**config.mk**
```make
export PLATFORM = ihp-sg13g2
export DESIGN_NAME = pipe_hazard_ctrl
export DESIGN_NICKNAME = d
export VERILOG_FILES = /design/src/rtl/pipe_hazard_ctrl.sv
export SDC_FILE = /design/constraint.sdc
export NUM_CORES = 1
export LEC_CHECK = 0
export CORE_AREA = 18 18 81 84
export DETAILED_ROUTE_END_ITERATION = 12
export DIE_AREA = 0 0 99 102
export DONT_BUFFER_PORTS = 1
export PLACE_DENSITY = 0.6
export SLEW_MARGIN = 20
export SYNTH_ARGS = -nofsm -noshare
export SYNTH_HDL_FRONTEND = slang
export SYNTH_SLANG_ARGS = --single-unit
```
**constraint.sdc**
```tcl
create_clock -name clk -period 1.5 [get_ports clk]
set_clock_uncertainty 0.1 [all_clocks]
set_input_delay 0.225 -clock clk [delete_from_list [all_inputs] [get_ports clk]]
set_output_delay 0.225 -clock clk [all_outputs]
set_load 0.01 [all_outputs]
```
**src/rtl/pipe_hazard_ctrl.sv**
```systemverilog
// Purpose : stall/flush controller beside the decode stage: load-use, EX redirects, and the MDU busy window.
// Latency : stall/flush/mdu_go are combinational in the cycle of the inputs; MDU state updates on posedge clk.
// Backpres: a stall holds PC and IF/ID and bubbles ID/EX. A redirect overrides any stall in the same cycle.
//
// Ports:
//   clk, rst              pipeline clock; synchronous active-low reset
//   ID_*                  operand use/fields and MDU class of the instruction in decode
//   Ex_MemRead/RegWr/Rt   load in EX (load-use detection)
//   Ex_redirect           taken branch/jump resolved in EX
//   pc_stall, IF_ID_stall, IF_ID_flush, ID_Ex_flush   pipeline controls
//   mdu_go/busy/done      MDU start strobe, in-flight flag, final-cycle pulse
//   stall_cycles, flush_cycles  perf counters, built only when HAZARD_PERF_EN is defined (else tied to 0)
module pipe_hazard_ctrl #(
    parameter int unsigned MULT_CYCLES = 4,
    parameter int unsigned DIV_CYCLES  = 32
) (
    input  logic        clk,
    input  logic        rst,
    input  logic [4:0]  ID_Rs,
    input  logic [4:0]  ID_Rt,
    input  logic        ID_useRs,
    input  logic        ID_useRt,
    input  logic        ID_mdu_start,
    input  logic        ID_mdu_div,
    input  logic        ID_mdu_read,
    input  logic        Ex_MemRead,
    input  logic        Ex_RegWr,
    input  logic [4:0]  Ex_Rt,
    input  logic        Ex_redirect,
    output logic        pc_stall,
    output logic        IF_ID_stall,
    output logic        IF_ID_flush,
    output logic        ID_Ex_flush,
    output logic        mdu_go,
    output logic        mdu_busy,
    output logic        mdu_done,
    output logic [31:0] stall_cycles,
    output logic [31:0] flush_cycles
);

    localparam logic [0:0] IDLE = 1'b0;
    localparam logic [0:0] BUSY = 1'b1;

    // Counter holds (remaining busy cycles - 1), so the load value is latency - 1.
    localparam logic [5:0] MULT_LOAD = 6'(MULT_CYCLES - 1);
    localparam logic [5:0] DIV_LOAD  = 6'(DIV_CYCLES - 1);

    logic [0:0] state;
    logic [5:0] cnt;

    logic load_use;
    logic mdu_hz;
    logic stall;
    logic cnt_zero;
    logic accept;

    assign cnt_zero = (cnt == 6'd0);

    // r0 is hard-wired zero, so a load targeting it never creates a dependency.
    assign load_use = Ex_MemRead & Ex_RegWr & (Ex_Rt != 5'd0) &
                      ((ID_useRs & (ID_Rs == Ex_Rt)) | (ID_useRt & (ID_Rt == Ex_Rt)));

    // In the final busy cycle HI/LO is already valid, so access and back-to-back issue proceed.
    assign mdu_hz = (state == BUSY) & (ID_mdu_read | ID_mdu_start) & ~cnt_zero;

    assign stall  = ~Ex_redirect & (load_use | mdu_hz);

    assign accept = ID_mdu_start & ~Ex_redirect & ~stall & ((state == IDLE) | cnt_zero);

    always_comb begin
        pc_stall    = 1'b0;
        IF_ID_stall = 1'b0;
        IF_ID_flush = 1'b0;
        ID_Ex_flush = 1'b0;
        if (Ex_redirect) begin
            IF_ID_flush = 1'b1;
            ID_Ex_flush = 1'b1;
        end else if (stall) begin
            pc_stall    = 1'b1;
            IF_ID_stall = 1'b1;
            ID_Ex_flush = 1'b1;
        end
    end

    assign mdu_go   = accept;
    assign mdu_busy = (state == BUSY);
    assign mdu_done = (state == BUSY) & cnt_zero;

    // An accepted operation runs to completion; redirects never touch this state.
    always_ff @(posedge clk) begin
        if (!rst) begin
            state <= IDLE;
            cnt   <= 6'd0;
        end else if (accept) begin
            state <= BUSY;
            cnt   <= ID_mdu_div ? DIV_LOAD : MULT_LOAD;
        end else if (state == BUSY) begin
            if (cnt_zero) begin
                state <= IDLE;
            end else begin
                cnt <= cnt - 6'd1;
            end
        end
    end

`ifdef HAZARD_PERF_EN
    logic [31:0] stall_q;
    logic [31:0] flush_q;

    always_ff @(posedge clk) begin
        if (!rst) begin
            stall_q <= 32'd0;
            flush_q <= 32'd0;
        end else begin
            if (stall)       stall_q <= stall_q + 32'd1;
            if (Ex_redirect) flush_q <= flush_q + 32'd1;
        end
    end

    assign stall_cycles = stall_q;
    assign flush_cycles = flush_q;
`else
    assign stall_cycles = 32'd0;
    assign flush_cycles = 32'd0;
`endif

endmodule

```
==> reports/metrics.csv, run 1 <==
stage;metric;value;unit
status;status;completed;
clock_network;post_cts resized;0;
die;Die ar.;10100;µm²
setup_path;CP max stage cell;dfrbpq_1;
worst_hold_path;worst hold stages;2;
clock_network;TritonCTS Buffers;3;
routing;ANT nets after route;0;
clock_network;TritonCTS clock tree;done;
place;HPWL after DPL;3195;µm
global_routing;largest net degree at the start of global routing;8;
routing;initial DRC count;17;
clock_network;Clock H-tree levels;1;
finish;area of the multi-input gates;664.1;µm²
setup_path;Startpoint Class;flip-flop;
power_and_ir_drop;Power Density;302.0;nW/µm²
power_and_ir_drop;LEAKAGE;153.8;nW
flow_run;Max Cap Violations;0;
sta;Slew @ Worst Pin;267.0;ps
routing;via count;582;
sta;relative slew slack;89.35;%
die;Die H;102;µm
setup_path;worst r2r dst;cnt[4];
global_routing;vias in the first global route;666;
setup_path;endpoint class of the critical path;output port;
sta;count of final hold-check violations;0;
finish;Reg area;342.9;µm²
setup_path;Critical Path AT;1030;ps
place;IO buf count;0;
sta;max-fanout violation count;0;
die;io pins;96;
setup_path;FF-to-FF path depth;5;
clock_network;clock sink count;7;
yosys;Seq/Total Area, Yosys;22.26;%
clock_network;setup bufs post-CTS;0;
die;initial cell density of the core;38.42;%
global_routing;global-route wire length before repair;4903;µm
die;core region area;4010;µm²
setup_path;CP max FO;6;
sta;fmax;740.5;MHz
worst_hold_path;hold crit path type;in2reg;
worst_hold_path;Min-Delay Endpoint;cnt[5];
sta;TNS Setup;0;ps
routing;DR WL/cell;24.15;µm
setup_path;worst r2r src;mdu_busy;
die;Rows;17;
setup_path;worst setup path startpoint;mdu_busy;
setup_path;register-to-register setup slack;300;ps
clock_network;root buffer cell;buf_2;
die;Die X;99;µm
global_routing;Remaining Overflow, GRT;0;
finish;nets@finish;170;
finish;P&R area growth vs syn;2.355;%
worst_hold_path;hold wc startpoint;rst;
finish;share of cells above drive strength 1;5.556;%
setup_path;Max stage delay on crit path;260;ps
global_routing;GR Layer Usage Metal3;7.023;%
power_and_ir_drop;Overall Power;0.4762;mW
global_routing;gr busiest metal;Metal2;
sta;Final min period;1350;ps
die;Well Taps;0;
yosys;synthesized flop and latch total;7;
global_routing;All-Layer GR Usage;4.516;%
routing;DRT Wirelength;3477;µm
sta;pins over their slew limit;0;
routing;post-DR vias/cell;4.042;
yosys;YS warnings;1;
setup_path;worst path cell trace;nand2b_1, or3_1, nor4_1;
finish;fill cell count;270;
clock_network;clock slew seen by the registers of the worst setup and hold paths;50;ps
yosys;Cell variety after synth;26;
global_routing;grt Metal4 use;0;%
routing;Pre-antenna DRT Iters;3;
sta;Hold WS;68.50;ps
yosys;Post-Syn Instances;139;
finish;Antenna diodes;0;
yosys;synthesized area;1540;µm²
clock_network;clk buf depth;2;
global_routing;Metal2 GRT Util;11.47;%
power_and_ir_drop;Worst VDD drop;0.8769;mV
sta;Final Setup Violations;0;
clock_network;worst skew pair latency;150;ps
sta;Final period util;90.03;%
finish;post-layout util;39.32;%
place;GPL Wtd Cong;0.6164;
routing;Post-route DRC;0;
setup_path;critical path type;reg2out;
setup_path;critical path required time;1170;ps
global_routing;initial antenna violation count;0;
clock_network;CTS hold repair buffers;0;
sta;RSZ-0062 raised after global routing;no;
yosys;syn avg cell area;11.08;µm²
-- cells in the final DEF (no fill, tap or decap), types with 4 or more instances in the layout --
cell type and instances:
xor2_1 8, nor2b_1 4, a221oi_1 4, a21oi_1 7, dfrbpq_1 7, o21ai_1 5
nor4_1 4, tiehi 7, inv_1 5, tielo 64, nor2_1 4
-- report_power, final --
| group | switching (mW) | internal (mW) | total (mW) |
|---|---|---|---|
| Sequential | 0.0123 | 0.269 | 0.282 |
| Combinational | 0.0761 | 0.0336 | 0.110 |
| Clock | 0.0434 | 0.0415 | 0.0850 |
| Total | 0.132 | 0.344 | 0.476 |
-- synthesized netlist by cell type --
master    count  share of area, %
nor3_1        2               1.2
nand3b_1      1              0.82
nand3_1       2               1.2
or3_1         2               1.6
a21o_1        1              0.82
and2_1        2               1.2
nor2_1        4               1.9
nor4_2        2               2.8
or2_1         1              0.59
buf_1        66                31
a21oi_1       8               4.7
nand2b_1      3               1.8
buf_2         1              0.59
o21ai_1       5               2.9
tiehi         1              0.47
xor2_1        8               7.5
nor3_2        2               2.1
a22oi_1       1              0.70
inv_1         4               1.4
a221oi_1      4               3.8
tielo         1              0.47
nor4_1        4               2.8
xnor2_1       2               1.9
buf_4         1              0.94
dfrbpq_1      7                22
nor2b_1       4               2.4
-- state kept, by name, indices dropped and copies added (netlist names) --
register  cells
cnt           6
mdu_busy      1
-- routing by layer --
metal	wire length [µm]	vias up
Metal1	-	338
Metal2	2026	242
Metal3	1436	2
Metal4	14	0
Metal5	0	-
-- kinds of logic (layout without fill, tap and decap cells) --
group / count (synthesis) / in the layout / synth area share (%)
buf+inv: 72 / 8 / 34.04
simple gates: 29 / 29 / 20.38
compound gates: 19 / 19 / 12.95
xor+xnor: 10 / 10 / 9.423
flops: 7 / 7 / 22.26
other cells: 2 / 71 / 0.9423
-- final cells by class --
class | count | area share [%]
flip-flops and latches | 7 | 21.75
tie cells | 71 | 32.68
inverters | 4 | 1.381
multi-input cells | 58 | 42.12
clock buffers | 3 | 1.726
clock inverters | 1 | 0.3452
-- worst max-delay path by stage --
stage,slack [ps],cells after the start,end
after floorplan,170,7,pc_stall
after global placement,200,5,pc_stall
after detailed placement,180,5,IF_ID_stall
after CTS,100,5,mdu_go
after global routing,20,3,mdu_done
final,150,3,mdu_done
-- stage by stage --
step | cells | setup slack, ps | area [µm²]
floorplan | 208 | 167.8 | 2041
global placement | 140 | 195.9 | 1539
detailed placement | 140 | 176.5 | 1539
CTS | 144 | 95.37 | 1571
global route | 144 | 15.80 | 1577
finish | 144 | 149.5 | 1577
-- critical path, delay by kind of cell (launching register included) --
| kind | cells | cell delay (ps) |
|---|---|---|
| flops | 1 | 260 |
| simple gates | 3 | 620 |
(Power assumes the default switching activity.)
==> inputs of run 2 (changes only) <==
--- a/config.mk
+++ b/config.mk
@@ -9,7 +9,7 @@
 export DETAILED_ROUTE_END_ITERATION = 12
 export DIE_AREA = 0 0 99 102
 export DONT_BUFFER_PORTS = 1
-export PLACE_DENSITY = 0.6
+export PLACE_DENSITY = 0.63
 export SLEW_MARGIN = 20
 export SYNTH_ARGS = -nofsm -noshare
 export SYNTH_HDL_FRONTEND = slang
==> reports/metrics.csv, run 2 (same netlist as run 1, synthesis figures left out) <==
stage;metric;value;unit
clock_network;TritonCTS clock tree;done;
routing;ANT nets after route;0;
routing;initial DRC count;20;
global_routing;vias in the first global route;656;
worst_hold_path;Min-Delay Endpoint;cnt[5];
finish;most frequent cells in the layout;tielo, xor2_1, a21oi_1, dfrbpq_1, tiehi;
power_and_ir_drop;Power Density;302.6;nW/µm²
routing;Pre-antenna DRT Iters;4;
finish;Largest Register;cnt;
clock_network;clk buf depth;2;
setup_path;Critical Path AT;1030;ps
status;status;completed;
global_routing;global-route wire length before repair;5068;µm
clock_network;CTS hold repair buffers;0;
global_routing;largest net degree at the start of global routing;8;
routing;via count;604;
sta;relative slew slack;89.16;%
setup_path;endpoint class of the critical path;output port;
global_routing;All-Layer GR Usage;4.735;%
power_and_ir_drop;Worst VDD drop;1.468;mV
setup_path;CP max FO;7;
sta;Final min period;1350;ps
place;GPL Wtd Cong;0.6027;
die;Well Taps;0;
flow_run;Max Cap Violations;0;
sta;pins over their slew limit;0;
sta;Final period util;90.01;%
clock_network;clock slew seen by the registers of the worst setup and hold paths;50;ps
sta;Slew @ Worst Pin;271.8;ps
die;core region area;4010;µm²
routing;DRT Wirelength;3633;µm
clock_network;worst skew pair latency;150;ps
finish;share of cells above drive strength 1;5.556;%
routing;post-DR vias/cell;4.194;
setup_path;worst r2r dst;cnt[4];
die;Die ar.;10100;µm²
sta;count of final hold-check violations;0;
sta;max-fanout violation count;0;
clock_network;root buffer cell;buf_2;
power_and_ir_drop;Overall Power;0.4771;mW
place;HPWL after DPL;3313;µm
finish;Antenna diodes;0;
clock_network;TritonCTS Buffers;3;
setup_path;FF-to-FF path depth;5;
finish;most common cell after layout, fill and taps aside;tielo;
worst_hold_path;worst hold stages;2;
setup_path;Startpoint Class;flip-flop;
die;Rows;17;
finish;Largest register FFs;6;
die;initial cell density of the core;38.42;%
finish;P&R area growth vs syn;2.355;%
setup_path;critical path required time;1170;ps
die;Die X;99;µm
power_and_ir_drop;LEAKAGE;152.6;nW
setup_path;register-to-register setup slack;270;ps
clock_network;clock sink count;7;
global_routing;initial antenna violation count;0;
sta;Final Setup Violations;0;
place;IO buf count;0;
die;io pins;96;
clock_network;Clock H-tree levels;1;
routing;DR WL/cell;25.23;µm
setup_path;critical path type;reg2out;
global_routing;Remaining Overflow, GRT;0;
finish;post-layout util;39.32;%
setup_path;worst r2r src;mdu_busy;
finish;nets@finish;170;
sta;fmax;740.7;MHz
worst_hold_path;hold wc startpoint;rst;
worst_hold_path;hold crit path type;in2reg;
routing;Post-route DRC;0;
die;Die H;102;µm
clock_network;setup bufs post-CTS;0;
run 2: cell counts in the layout (fill, tap and decap cells not counted):
Identical to the previous run, type by type.
run 2: cell type report:
cell class	instances	area, µm²
clock buffers	3	27.22
multi-input cells	58	664.1
clock inverters	1	5.443
flip-flops and latches	7	342.9
tie cells	71	515.3
fillers	271	2433
inverters	4	21.77
run 2: worst max path at each step:
stage,from,end,slack (ps)
after global routing,cnt[3],mdu_go,-20
final,cnt[3],mdu_go,150
after CTS,cnt[3],mdu_go,120
after global placement,Ex_Rt[3],IF_ID_stall,200
after floorplan,Ex_Rt[3],pc_stall,170
after detailed placement,Ex_Rt[0],IF_ID_stall,180
run 2: per-layer routing:
layer | wire length, µm | share of wire [%] | GRT usage, % | vias to the layer above
Metal1 | - | - | - | 338
Metal2 | 2092 | 58 | 12.04 | 260
Metal3 | 1516 | 42 | 7.358 | 6
Metal4 | 25 | 0.69 | 0 | 0
Metal5 | 0 | 0 | 0 | -
run 2: worst max-delay path: stages (launching register included):
cell and delay (ps):
dfrbpq_1 230, nor3_2 190, a21oi_2 140, nor2_1 80, o21ai_1 140, inv_1 100
run 2: stage by stage:
stage / instances / setup WS (ps) / hold WS [ps] / area [µm²] / setup TNS, ps
6_report: 144 / 149.9 / 71.30 / 1577 / 0
3_5_place_dp: 140 / 178.5 / 217.9 / 1539 / 0
4_1_cts: 144 / 120.2 / 66.57 / 1571 / 0
5_1_grt: 144 / -21.51 / 67.11 / 1577 / -21.51
2_1_floorplan: 208 / 167.8 / 189.9 / 2041 / 0
3_3_place_gp: 140 / 195.5 / 217.5 / 1539 / 0
run 2: timing repair:
item,4_1_cts,5_1_grt
endpoints found under the setup margin,0,1
hold endpoints to repair,0,0
gates resized for setup,0,1
run 2: power by group:
group	internal [mW]	switching [mW]	total, mW
logic	0.0336	0.0783	0.112
registers	0.269	0.0124	0.282
clock network	0.0414	0.0419	0.0835
total	0.344	0.133	0.477
==> inputs of run 3 (changes only) <==
==> constraint.sdc (replaced) <==
create_clock -name clk -period 1.5 [get_ports clk]
set_clock_uncertainty 0.1 [all_clocks]
set_input_delay 0.225 -clock clk [delete_from_list [all_inputs] [get_ports clk]]
set_output_delay 0.225 -clock clk [all_outputs]
set_load 0.05 [all_outputs]
==> reports/metrics.csv, run 3 (same netlist as run 1, synthesis figures left out) <==
stage;metric;value;unit
status;status;completed;
die;Die H;102;µm
sta;fmax;712.8;MHz
flow_run;Max Cap Violations;0;
power_and_ir_drop;cell-internal power;0.3514;mW
finish;post-layout util;41.49;%
die;initial cell density of the core;38.42;%
setup_path;Critical Path AT;1080;ps
power_and_ir_drop;proportion of power drawn by the clock network;13.8;%
finish;Largest register FFs;6;
clock_network;Clock H-tree levels;1;
worst_hold_path;hold crit path type;in2reg;
routing;Metal2 wire length;2256;µm
power_and_ir_drop;LEAKAGE;146.3;nW
global_routing;vias in the first global route;645;
die;io pins;96;
clock_network;TritonCTS clock tree;done;
die;core region area;4010;µm²
finish;most frequent cells in the layout;tielo, xor2_1, dfrbpq_1, tiehi, a21oi_1;
routing;DRT Wirelength;3667;µm
global_routing;All-Layer GR Usage;4.829;%
routing;DR WL/cell;24.45;µm
sta;max-fanout violation count;0;
setup_path;CP max FO;7;
routing;Metal3 wire length;1410;µm
sta;pins over their slew limit;0;
finish;final std cells w/o fill;150;
routing;Post-route DRC;0;
die;Rows;17;
routing;via count;591;
routing;WL Metal4;0;µm
routing;initial DRC count;26;
finish;final instance area;1664;µm²
sta;relative slew slack;91.23;%
power_and_ir_drop;Psw;0.2738;mW
setup_path;critical path type;reg2out;
finish;most common cell after layout, fill and taps aside;tielo;
power_and_ir_drop;Worst VDD drop;2.500;mV
clock_network;setup bufs post-CTS;0;
global_routing;global-route wire length before repair;5112;µm
place;placed cell count;146;
finish;share of cells above drive strength 1;9.333;%
die;Die X;99;µm
power_and_ir_drop;Seq pwr share;45.0;%
clock_network;clk buf depth;2;
sta;Slew @ Worst Pin;219.9;ps
die;Well Taps;0;
finish;Antenna diodes;0;
clock_network;CTS hold repair buffers;0;
clock_network;TritonCTS Buffers;3;
place;IO buf count;0;
global_routing;largest net degree at the start of global routing;8;
place;Area after DPL;1626;µm²
clock_network;clock sink count;7;
global_routing;Remaining Overflow, GRT;0;
power_and_ir_drop;Overall Power;0.6254;mW
die;Die ar.;10100;µm²
sta;count of final hold-check violations;0;
sta;RSZ-0062 raised after global routing;no;
place;HPWL after DPL;3365;µm
sta;Final period util;93.53;%
routing;post-DR vias/cell;3.940;
finish;nets@finish;176;
finish;Largest Register;cnt;
sta;Final min period;1403;ps
clock_network;clock slew seen by the registers of the worst setup and hold paths;40;ps
place;GPL Wtd Cong;0.6313;
power_and_ir_drop;Power Density;375.9;nW/µm²
clock_network;root buffer cell;buf_2;
setup_path;critical path required time;1170;ps
clock_network;worst skew pair latency;150;ps
routing;ANT nets after route;0;
finish;P&R area growth vs syn;8.009;%
sta;Final Setup Violations;0;
setup_path;endpoint class of the critical path;output port;
routing;Pre-antenna DRT Iters;3;
power_and_ir_drop;Comb power frac;41.2;%
power_and_ir_drop;switch share;43.79;%
global_routing;initial antenna violation count;0;
routing;highest metal used;Metal3;
setup_path;Startpoint Class;flip-flop;
## run 3: cell count changes in the layout (fill, tap and decap cells not counted), sizes merged
cell,previous run,this run
buf,3,9
## run 3: critical path, cell delays in order (launching register included)
cell	delay (ps)
dfrbpq_1	240
nor3_2	190
a21oi_2	140
o21ai_1	100
nand3b_1	110
buf_2	150
## run 3: metal layers
layer / GRT usage (%) / vias up
Metal5: 0 / -
Metal4: 0 / 0
Metal3: 6.726 / 0
Metal2: 13.26 / 242
Metal1: - / 349
## run 3: final timing paths
path	startpoint	to	slack [ps]	cells past startpoint
min reg2reg	cnt[5]	cnt[5]	240	2
min	rst	cnt[5]	60	2
max reg2reg	cnt[3]	cnt[4]	270	6
max	cnt[3]	ID_Ex_flush	100	5
## run 3: repair_timing
item | 4_1_cts | 5_1_grt
endpoints found under the hold margin | 0 | 0
setup endpoints to repair | 0 | 4
resized for setup | 0 | 1
## run 3: per-stage QoR
step,TNS (ps),worst slack (ps),hold slack [ps]
after floorplan,-56.29,-56.29,198.9
after global placement,0,184.6,224.8
after detailed placement,0,162.6,223.6
after CTS,0,37.15,60.05
after global routing,0,8.315,52.71
final,0,97.05,62.59
## run 3: layout make-up
class                           instances  area [µm²]
Fill cell                             278        2346
Multi-Input combinational cell         58       680.4
Tie cell                               71       515.3
Sequential cell                         7       342.9
Timing Repair Buffer                    6       70.76
Clock buffer                            3       27.22
Inverter                                4       21.77
Clock inverter                          1       5.443
## run 3: power by group through the flow
stage / sequential [mW] / clock, mW / combinational [mW]
final: 0.282 / 0.0861 / 0.258
after global routing: 0.283 / 0.0985 / 0.272
after floorplan: 0.285 / 0 / 0.263
after detailed placement: 0.285 / 0 / 0.248
after global placement: 0.284 / 0 / 0.245
after CTS: 0.281 / 0.0883 / 0.248
